File: src/rtl/cmd_trace_buf.sv
// Timestamped event trace buffer for cmd_gen outputs: logs changes of stage vector/command
// type into a first-word-fall-through FIFO drained through a valid/ready port.
module cmd_trace_buf #(
   parameter int g_depth          = 8,
   parameter int g_drop_cnt_width = 8
) (
   input  logic                         clk,
   input  logic                         rst,
   input  logic [7:0]                   cmd_type,
   input  logic [15:0]                  clk_cnt,
   input  logic                         stage1,
   input  logic                         stage2,
   input  logic                         stage3,
   input  logic                         stage4,
   input  logic                         capture_en,
   input  logic                         clear_ovf,
   output logic [27:0]                  ev_data,
   output logic                         ev_valid,
   input  logic                         ev_ready,
   output logic [$clog2(g_depth):0]     ev_level,
   output logic                         overflow,
   output logic [g_drop_cnt_width-1:0]  drop_cnt
);

   localparam int PW = $clog2(g_depth);
   localparam int LW = PW + 1;

   logic [27:0]   mem [g_depth];
   logic [PW-1:0] wr_ptr, rd_ptr;
   logic [LW-1:0] level;
   logic [3:0]    stages, stages_q;
   logic [7:0]    cmd_q;
   logic          event_det, push, pop, full, wr_en, drop;

   assign stages    = {stage4, stage3, stage2, stage1};
   assign event_det = (stages != stages_q) || (cmd_type != cmd_q);
   assign push      = event_det && capture_en;
   assign pop       = (level != '0) && ev_ready;
   assign full      = (level == LW'(g_depth));
   // A pop frees the head slot at the same edge, so a full FIFO still accepts the push.
   assign wr_en     = push && (!full || pop);
   assign drop      = push && full && !pop;

   assign ev_valid = (level != '0);
   assign ev_level = level;
   assign ev_data  = mem[rd_ptr];

   always_ff @(posedge clk) begin
      if (rst) begin
         mem      <= '{default: '0};
         wr_ptr   <= '0;
         rd_ptr   <= '0;
         level    <= '0;
         stages_q <= '0;
         cmd_q    <= '0;
      end else begin
         stages_q <= stages;
         cmd_q    <= cmd_type;
         if (wr_en) begin
            mem[wr_ptr] <= {stages, cmd_type, clk_cnt};
            wr_ptr      <= wr_ptr + 1'b1;
         end
         if (pop) rd_ptr <= rd_ptr + 1'b1;
         if (wr_en && !pop)      level <= level + 1'b1;
         else if (pop && !wr_en) level <= level - 1'b1;
      end
   end

   // A drop in the clearing cycle wins and counts as the first drop after the clear.
   always_ff @(posedge clk) begin
      if (rst) begin
         overflow <= 1'b0;
         drop_cnt <= '0;
      end else if (drop) begin
         overflow <= 1'b1;
         if (clear_ovf)              drop_cnt <= g_drop_cnt_width'(1);
         else if (drop_cnt != '1)    drop_cnt <= drop_cnt + 1'b1;
      end else if (clear_ovf) begin
         overflow <= 1'b0;
         drop_cnt <= '0;
      end
   end

endmodule

File: config.mk
export PLATFORM = asap7
export DESIGN_NAME = cmd_trace_buf
export DESIGN_NICKNAME = d
export VERILOG_FILES = /design/src/rtl/cmd_trace_buf.sv
export SDC_FILE = /design/constraint.sdc
export NUM_CORES = 1
export LEC_CHECK = 0
export BUFFER_PORTS_ARGS = -buffer_cell BUFx2_ASAP7_75t_R
export CORE_AREA = 1 1 20.4 16.7
export CORNER = TC
export DETAILED_ROUTE_END_ITERATION = 6
export DIE_AREA = 0 0 21.4 17.7
export PLACE_DENSITY = 0.91
export REMOVE_ABC_BUFFERS = 1
export SYNTH_ARGS = -nofsm -noshare
export SYNTH_HDL_FRONTEND = slang
export SYNTH_SLANG_ARGS = --single-unit
File: constraint.sdc
# times in ps, capacitances in fF
create_clock -name clk -period 610 [get_ports clk]
set_clock_uncertainty 10 [all_clocks]
set_input_delay 61 -clock clk [delete_from_list [all_inputs] [get_ports clk]]
set_output_delay 61 -clock clk [all_outputs]
set_load 5 [all_outputs]
==> results of run 1 <==
worst max-delay path by stage:
stage          cells past startpoint               endpoint  slack, ps
6_report                           5            ev_data[20]         33
5_1_grt                            5            ev_data[20]         37
4_1_cts                            5             ev_data[2]        100
3_5_place_dp                       7  mem[166]$_SDFFE_PP0P_        104
3_3_place_gp                       7  mem[155]$_SDFFE_PP0P_        113
2_1_floorplan                      4            ev_data[10]       -327
final cells by class:
class | instances | area [um2] | area share [%]
multi-input cells | 907 | 94.4 | 47.2
flip-flops and latches | 255 | 74.4 | 37.2
inverters | 252 | 11.1 | 5.53
repair buffers | 126 | 9.58 | 4.79
clock buffers | 53 | 7.13 | 3.57
well taps | 114 | 3.32 | 1.66
per-layer routing:
| metal | part of all wire (%) | vias to the layer above |
|---|---|---|
| M6 | 0.023 | 0 |
| M7 | 0 | - |
| M4 | 15 | 120 |
| M3 | 49 | 1343 |
| M5 | 2.7 | 2 |
| M1 | - | 5472 |
| M2 | 33 | 7986 |
sequential cells by signal (all words and copies together), names as in the netlist:
name and count:
drop_cnt 8, cmd_q 8, wr_ptr 3, overflow 1, rd_ptr 3, mem 224
ev_level 4, stages_q 4
cell families (layout without fill, tap and decap cells):
family | count (synthesis) | after routing | share of synthesized area [%]
AO/OA/AOI/OAI | 483 | 483 | 27.9
XOR/XNOR | 27 | 27 | 2.25
adder cells (fa/ha/maj) | 1 | 1 | 0.106
buffers and inverters | 414 | 431 | 12.3
flip-flops | 255 | 255 | 38.7
AND/OR/NAND/NOR | 396 | 396 | 18.9
layout by cell type, fill, tap and decap left out, drive strengths merged, types with 2 or more instances in the layout:
cell type    n
OA21        36
OA211      314
BUF        179
NAND2       91
OR4         63
OR2          7
NOR2        34
AND2        18
AND5         6
OR3        153
DFFHQN     255
AO221        2
AO21       117
OA31         3
AND4         6
XNOR2       15
AO31         5
OR5          5
AND3        11
INV        252
XOR2        12
critical path, delay by kind of cell, from the launching register on:
| family | cells | cell delay [ps] |
|---|---|---|
| AOI/OAI and AO/OA | 2 | 130 |
| buffers and inverters | 2 | 81 |
| DFF | 1 | 71 |
| and+or+nand+nor | 1 | 33 |
power breakdown:
| part | internal, mW | total (mW) | switching (mW) |
|---|---|---|---|
| sequential | 0.524 | 0.538 | 0.0134 |
| combinational | 0.161 | 0.357 | 0.196 |
| clock | 0.209 | 0.382 | 0.173 |
| total | 0.894 | 1.28 | 0.382 |
metrics by stage:
| step | power [mW] | instances | hold slack [ps] | util (%) | TNS, ps |
|---|---|---|---|---|---|
| final | 1.28 | 1707 | 6.58 | 67.2 | 0 |
| after global routing | 1.30 | 1707 | 2.04 | 67.2 | 0 |
| after CTS | 1.27 | 1707 | 2.79 | 67.2 | 0 |
| after detailed placement | 0.902 | 1621 | 53.1 | 64.0 | 0 |
| after global placement | 0.899 | 1621 | 51.9 | 64.0 | 0 |
| after floorplan | 0.851 | 1414 | 46.7 | - | -20052 |
synth_stat cells, drive strengths merged (2+ instances only):
cell    number
AND2        18
AND3        11
AND4         6
AND5         6
AO21       117
AO221        2
AO31         5
BUF        162
DFFHQN     255
INV        252
NAND2       91
NOR2        34
OA21        36
OA211      314
OA31         3
OR2          7
OR3        153
OR4         63
OR5          5
XNOR2       15
XOR2        12
repair_timing:
| action | 4_1_cts | 5_1_grt |
|---|---|---|
| endpoints found under the hold margin | 74 | 0 |
| hold buffers | 33 | 0 |
| endpoints found under the setup margin | 0 | 0 |
==> flow_metrics.py, run 1 <==
metrics = {
    "run_status": {
        "status": "finished, violations left",
        "violations": "slew limit",
    },
    "pwr": {
        "power_density_nw_per_um2": 6380,
        "power_leakage_nw": 192,
        "peakVddDrop_mv": 2.62,
    },
    "global_route": {
        "grt_max_degree": 157,
        "grt_first_pass_wirelength_um": 6640,
        "grt_use_m3_pct": 27.0,
        "grt_busiest_layer": "M2",
        "grt_usage_pct": 13.1,
        "m2_usage_pct": 32.1,
        "grt-ovfl-total": 0,
        "grt_pass1_vias": 13200,
        "grt_use_m4_pct": 2.36,
    },
    "critical_path": {
        "r2r_slack_ps": 126,
        "required_ps": 539,
        "cp_cell_sequence": "BUFx6f > OA211x2 > OR3x1 > OA21x2 > BUFx2",
        "crit_fanout": 156,
        "r2r_start": "stages_q[1]$_SDFF_PP0_",
        "endpoint_kind": "primary output",
        "crit_type": "reg2out",
        "rr_endpoint": "mem[146]$_SDFFE_PP0P_",
        "critPathSlowestCell": "OA211x2",
        "reg2reg_depth": 6,
        "critPathLaunchType": "flip-flop",
        "crit_arrival_ps": 506,
        "startpoint": "rd_ptr[1]$_SDFFE_PP0P_",
        "max_stage_delay_ps": 110,
    },
    "finish": {
        "area_growth_pct": 3.96,
        "finalNetCount": 1605,
        "finalInstanceArea_um2": 200,
        "antenna_cells": 0,
        "drive_gt1_share_pct": 37.5,
        "nFillCells": 1503,
    },
    "route": {
        "post_drt_wl_per_cell_um": 2.50,
        "dr.pass1.iters": 4,
        "antenna_left": 0,
        "vias": 14900,
        "wl_um": 4270,
        "m2_length_um": 1420,
        "drtIter0Drc": 520,
        "routed-wl-m4_um": 637,
        "vias_per_cell": 8.74,
        "drc": 0,
        "wl_m3_um": 2090,
    },
    "yosys": {
        "ys_async_sr_fraction_pct": 0,
        "synth_flop_cell": "DFFHQNx1",
        "ys_top_cells_by_area": "DFFHQNx1, OA211x2, OR3x1",
        "yosysTopAreaCell": "DFFHQNx1",
        "yosys.area.top_type_share_pct": 38.7,
        "synth_warnings": 1,
        "syn-cell-area_um2": 192,
        "ys_ff_latch": 255,
        "syn_inst": 1576,
        "syn_avg_cell_area_um2": 0.122,
        "ys_seq_area_share_pct": 38.7,
        "ys_types": 36,
    },
    "place": {
        "place_congestion": 0.565,
        "hpwl_um": 2330,
        "post_dp_cell_area_um2": 190,
        "place_ws_ps": 104,
        "io_buffers": 74,
    },
    "timing": {
        "finalHoldViolCount": 0,
        "rsz0062_at_grt": "false",
        "setup_slack_ps": 33.3,
        "report.final.setup_viol": 0,
        "min_period_over_period_pct": 94.5,
        "worst_pin_slew_ps": 343,
        "min_period_ps": 577,
        "slew_viol_final": 62,
        "relSlewSlack_pct": -7.17,
        "fmax_mhz": 1730,
    },
    "clocking": {
        "htreeDepth": 1,
        "root_buffer": "BUFx4",
        "clk_path_buf_depth": 3,
        "cts.sinks": 255,
        "cts_setup_buffers": 0,
        "path_clk_slew_ps": 17,
        "tritoncts": "done",
        "cts_resized": 0,
        "numCtsBuffers": 29,
        "clk_latency_ps": 100,
    },
    "floorplan": {
        "core-area_um2": 298,
        "row_count": 57,
        "die_w_um": 21.4,
        "io_pins": 75,
        "die-area_um2": 379,
        "die_h_um": 17.7,
        "initial_utilization_pct": 64.6,
    },
    "worst_hold_path": {
        "hold_path_end": "cmd_q[4]$_SDFF_PP0_",
        "hold_path.class": "in2reg",
        "hold_start": "cmd_type[4]",
        "hold_path_depth": 3,
    },
    "job": {
        "maxCapViolCount": 0,
    },
}
(Power assumes the default switching activity.)
==> run 2: changes to the inputs <==
--- a/config.mk
+++ b/config.mk
@@ -10,6 +10,7 @@
 export CORNER = TC
 export DETAILED_ROUTE_END_ITERATION = 6
 export DIE_AREA = 0 0 21.4 17.7
+export HOLD_SLACK_MARGIN = 15.0
 export PLACE_DENSITY = 0.91
 export REMOVE_ABC_BUFFERS = 1
 export SYNTH_ARGS = -nofsm -noshare
==> flow_metrics.py, run 2 (synthesized netlist as in run 1, its figures left out) <==
metrics = {
    "floorplan": {
        "die_h_um": 17.7,
        "core-area_um2": 298,
        "die-area_um2": 379,
        "io_pins": 75,
        "initial_utilization_pct": 64.6,
        "row_count": 57,
        "die_w_um": 21.4,
    },
    "route": {
        "vias": 15000,
        "wl_m3_um": 2150,
        "vias_per_cell": 8.59,
        "wl_um": 4370,
        "dr.pass1.iters": 7,
        "routed-wl-m4_um": 695,
        "drc": 0,
        "m2_length_um": 1420,
        "drtIter0Drc": 526,
        "antenna_left": 0,
        "post_drt_wl_per_cell_um": 2.50,
    },
    "finish": {
        "finalNetCount": 1648,
        "mostFrequentLayoutCells": "OA211x2, DFFHQNx1, INVx1, BUFx2, OR3x1",
        "reg.largest.list": "mem (224), cmd_q (8), drop_cnt (8)",
        "final_common_cell": "OA211x2",
        "drive_gt1_share_pct": 39.2,
        "largest_reg_flops": 224,
        "finalInstanceArea_um2": 204,
        "top_register": "mem",
        "area_growth_pct": 5.97,
        "antenna_cells": 0,
        "nFillCells": 1463,
        "stdcell_count": 1750,
    },
    "clocking": {
        "numCtsBuffers": 29,
        "clk_path_buf_depth": 3,
        "path_clk_slew_ps": 17,
        "tritoncts": "done",
        "cts.sinks": 255,
        "clk_latency_ps": 101,
        "cts_setup_buffers": 0,
        "root_buffer": "BUFx4",
        "cts_resized": 0,
        "htreeDepth": 1,
    },
    "critical_path": {
        "max_stage_delay_ps": 71,
        "r2r_slack_ps": 128,
        "required_ps": 539,
        "cp_cell_sequence": "BUFx6f > BUFx24 > BUFx24 > OA211x2 > OR3x1 > OA21x2 > BUFx2",
        "critPathSlowestCell": "DFFHQNx3",
        "crit_type": "reg2out",
        "critPathLaunchType": "flip-flop",
        "crit_path_frequent_cell": "BUFx24",
        "crit_arrival_ps": 491,
        "crit_fanout": 61,
        "cpLargestDelayFamily": "buffers and inverters",
        "worst-path-buf-inv": 4,
        "endpoint_kind": "primary output",
    },
    "global_route": {
        "grt_usage_pct": 13.4,
        "grt_max_degree": 157,
        "grt_first_pass_wirelength_um": 6740,
        "grt_pass1_vias": 13300,
        "grt-ovfl-total": 0,
    },
    "timing": {
        "worst_pin_slew_ps": 278,
        "hold_ws_ps": 19.1,
        "min_period_ps": 562,
        "rsz0062_at_grt": "false",
        "slew_viol_final": 0,
        "finalSetupTns_ps": 0,
        "fmax_mhz": 1780,
        "min_period_over_period_pct": 92.1,
        "finalHoldViolCount": 0,
        "relSlewSlack_pct": 13.2,
        "report.final.setup_viol": 0,
    },
    "worst_hold_path": {
        "hold_path.class": "in2reg",
    },
    "place": {
        "post_dp_cell_area_um2": 190,
        "place_congestion": 0.565,
        "io_buffers": 74,
        "hpwl_um": 2330,
        "placedCellCount": 1621,
    },
    "pwr": {
        "power_leakage_nw": 198,
        "peakVddDrop_mv": 2.32,
        "power_density_nw_per_um2": 6310,
    },
    "run_status": {
        "status": "finished clean",
    },
    "job": {
        "maxCapViolCount": 0,
    },
}
run 2: cell type report:
type	instances	area, um2	area share [%]
Clock buffer	53	7.13	3.50
Inverter	252	11.1	5.43
Multi-Input combinational cell	907	94.4	46.3
Sequential cell	255	74.4	36.5
Tap cell	114	3.32	1.63
Timing Repair Buffer	169	13.4	6.60
run 2: metal layers:
| layer | share of wire (%) | GRT usage (%) |
|---|---|---|
| M7 | 0 | 0 |
| M6 | 0 | 0 |
| M5 | 2.5 | 2.27 |
| M4 | 16 | 2.48 |
| M3 | 49 | 27.3 |
| M2 | 32 | 32.8 |
run 2: tightest hold or removal path, stage by stage:
cell     delay (ps)
BUFx2            16
BUFx2            28
OA211x2          35
run 2: where the power goes:
group          internal [mW]  switching, mW  total, mW
clock                  0.209          0.174      0.383
sequential             0.524         0.0135      0.538
combinational          0.167          0.198      0.365
total                  0.900          0.385       1.29
run 2: worst paths after layout:
path	start	end	cells after the start
worst max-delay path	rd_ptr[1]$_SDFFE_PP0P_	ev_data[20]	7
worst min-delay path	stage1	mem[220]$_SDFFE_PP0P_	3
worst max register to register	stages_q[2]$_SDFF_PP0_	mem[155]$_SDFFE_PP0P_	6
worst min register to register	overflow$_SDFFE_PP0P_	overflow$_SDFFE_PP0P_	2
run 2: stage by stage:
step	utilization, %	total power [mW]	setup slack, ps
after floorplan	-	0.851	-327
after global placement	64.0	0.899	113
after detailed placement	64.0	0.902	104
after CTS	68.1	1.28	100
after global routing	68.5	1.31	46.6
final	68.5	1.29	48.2
run 2: repair_timing:
action / CTS / global route
hold buffers: 71 / 3
endpoints found under the setup margin: 0 / 0
endpoints found under the hold margin: 158 / 5
==> run 3: changes to the inputs <==
--- a/config.mk
+++ b/config.mk
@@ -6,13 +6,12 @@
 export NUM_CORES = 1
 export LEC_CHECK = 0
 export BUFFER_PORTS_ARGS = -buffer_cell BUFx2_ASAP7_75t_R
-export CORE_AREA = 1 1 20.4 16.7
+export CORE_AREA = 1 1 17.6 19.4
 export CORNER = TC
 export DETAILED_ROUTE_END_ITERATION = 6
-export DIE_AREA = 0 0 21.4 17.7
+export DIE_AREA = 0 0 18.6 20.4
 export HOLD_SLACK_MARGIN = 15.0
 export PLACE_DENSITY = 0.91
-export REMOVE_ABC_BUFFERS = 1
 export SYNTH_ARGS = -nofsm -noshare
 export SYNTH_HDL_FRONTEND = slang
 export SYNTH_SLANG_ARGS = --single-unit
==> constraint.sdc (replaced) <==
# times in ps, capacitances in fF
create_clock -name clk -period 610 [get_ports clk]
set_clock_uncertainty 10 [all_clocks]
set_input_delay 61 -clock clk [delete_from_list [all_inputs] [get_ports clk]]
set_output_delay 61 -clock clk [all_outputs]
set_load 0.5 [all_outputs]
==> flow_metrics.py, run 3 (synthesized netlist as in run 1, its figures left out) <==
metrics = {
    "clocking": {
        "clk_path_buf_depth": 3,
        "clk_latency_ps": 103,
        "root_buffer": "BUFx4",
        "htreeDepth": 1,
        "cts_setup_buffers": 0,
        "cts.sinks": 255,
        "tritoncts": "done",
        "numCtsBuffers": 30,
        "path_clk_slew_ps": 16,
    },
    "floorplan": {
        "initial_utilization_pct": 64.3,
        "die_h_um": 20.4,
        "io_pins": 75,
        "die-area_um2": 379,
        "core-area_um2": 299,
        "row_count": 67,
        "die_w_um": 18.6,
    },
    "route": {
        "drc": 0,
        "antenna_left": 0,
        "vias_per_cell": 8.51,
        "post_drt_wl_per_cell_um": 2.59,
        "wl_um": 4570,
        "dr.pass1.iters": 4,
        "drtIter0Drc": 552,
        "vias": 15000,
    },
    "finish": {
        "antenna_cells": 0,
        "largest_reg_flops": 224,
        "mostFrequentLayoutCells": "OA211x2, DFFHQNx1, INVx1, BUFx2, OR3x1",
        "reg.largest.list": "mem (224), cmd_q (8), drop_cnt (8)",
        "finalNetCount": 1643,
        "final_common_cell": "OA211x2",
        "drive_gt1_share_pct": 39.1,
        "area_growth_pct": 6.13,
        "finalInstanceArea_um2": 204,
        "top_register": "mem",
        "stdcell_count": 1767,
    },
    "place": {
        "placedCellCount": 1643,
        "hpwl_um": 2420,
        "place_congestion": 0.554,
        "post_dp_cell_area_um2": 191,
        "io_buffers": 74,
    },
    "timing": {
        "min_period_ps": 555,
        "slew_viol_final": 0,
        "min_period_over_period_pct": 91.0,
        "fmax_mhz": 1800,
        "worst_pin_slew_ps": 282,
        "relSlewSlack_pct": 12.0,
        "report.final.setup_viol": 0,
        "rsz0062_at_grt": "false",
        "finalHoldViolCount": 0,
        "finalSetupTns_ps": 0,
    },
    "critical_path": {
        "worst-path-buf-inv": 2,
        "crit_arrival_ps": 484,
        "crit_type": "reg2out",
        "required_ps": 539,
        "crit_fanout": 92,
        "cp_cell_sequence": "BUFx6f > OA211x2 > OR3x1 > OA21x2 > BUFx2",
        "cpLargestDelayFamily": "compound AO/OA/AOI/OAI gates",
        "critPathSlowestCell": "OA211x2",
        "r2r_slack_ps": 142,
        "max_stage_delay_ps": 96,
        "critPathLaunchType": "flip-flop",
        "endpoint_kind": "primary output",
    },
    "global_route": {
        "grt_pass1_vias": 13500,
        "grt_first_pass_wirelength_um": 6970,
        "grt_usage_pct": 14.2,
        "grt_max_degree": 141,
        "grt-ovfl-total": 0,
    },
    "pwr": {
        "power_density_nw_per_um2": 6230,
        "power_leakage_nw": 196,
        "peakVddDrop_mv": 3.36,
    },
    "job": {
        "maxCapViolCount": 0,
    },
    "worst_hold_path": {
        "hold_path.class": "in2reg",
    },
    "run_status": {
        "status": "finished clean",
    },
    "yosys": {
        "synth_fp_nets": 1610,
    },
}
-- run 3: changes by cell type in the layout (fill, tap and decap cells not counted) --
cell | previous run | this run
BUFx10 | 2 | 4
BUFx2 | 164 | 154
BUFx24 | 2 | 0
BUFx3 | 17 | 18
BUFx4f | 6 | 9
BUFx6f | 2 | 3
BUFx8 | 26 | 28
-- run 3: final timing paths --
path	startpoint	to	cells after the start
setup / recovery	rd_ptr[1]$_SDFFE_PP0P_	ev_data[15]	5
hold / removal	capture_en	overflow$_SDFFE_PP0P_	4
setup reg to reg	ev_level[2]$_SDFFE_PP0P_	mem[145]$_SDFFE_PP0P_	6
hold reg to reg	overflow$_SDFFE_PP0P_	overflow$_SDFFE_PP0P_	2
-- run 3: what timing repair did --
action / in CTS / in global routing
hold buffers: 67 / 1
gates resized for setup: 0 / 0
hold endpoints to repair: 176 / 1
-- run 3: power by group --
group          switching (mW)  total [mW]  internal (mW)
Combinational           0.156       0.318          0.162
Sequential             0.0140       0.538          0.524
Clock                   0.180       0.416          0.236
-- run 3: through the flow --
stage / util [%] / total power [mW] / setup slack (ps) / hold slack (ps)
detailed placement: 64.0 / 0.859 / 148 / 51.6
global route: 68.3 / 1.30 / 80.3 / 15.5
CTS: 68.3 / 1.26 / 104 / 15.2
finish: 68.3 / 1.27 / 55.1 / 20.5
global placement: 64.0 / 0.856 / 153 / 51.5
floorplan: - / 0.799 / 245 / 46.7
-- run 3: worst reg2reg max path, delay by kind of cell (launching register included) --
family,cells,stage delay (ps)
DFF,1,73
buffers and inverters,1,46
and+or+nand+nor,4,260
AOI/OAI and AO/OA,1,62
-- run 3: metal layers --
metal / wire, um / vias up / GRT usage [%] / part of all wire [%]
M7: 0 / - / 0 / 0
M6: 5 / 0 / 0 / 0.11
M5: 73 / 4 / 1.62 / 1.6
M4: 757 / 104 / 3.21 / 17
M3: 2320 / 1471 / 30.4 / 51
M2: 1420 / 7916 / 33.2 / 31
M1: - / 5550 / - / -
-- run 3: layout make-up --
cell class | count | area, um2
clock buffers | 56 | 7.95
fillers | 1369 | 94.8
inverters | 252 | 11.1
multi-input cells | 907 | 94.4
flip-flops and latches | 255 | 74.4
well taps | 134 | 3.91
repair buffers | 163 | 12.4
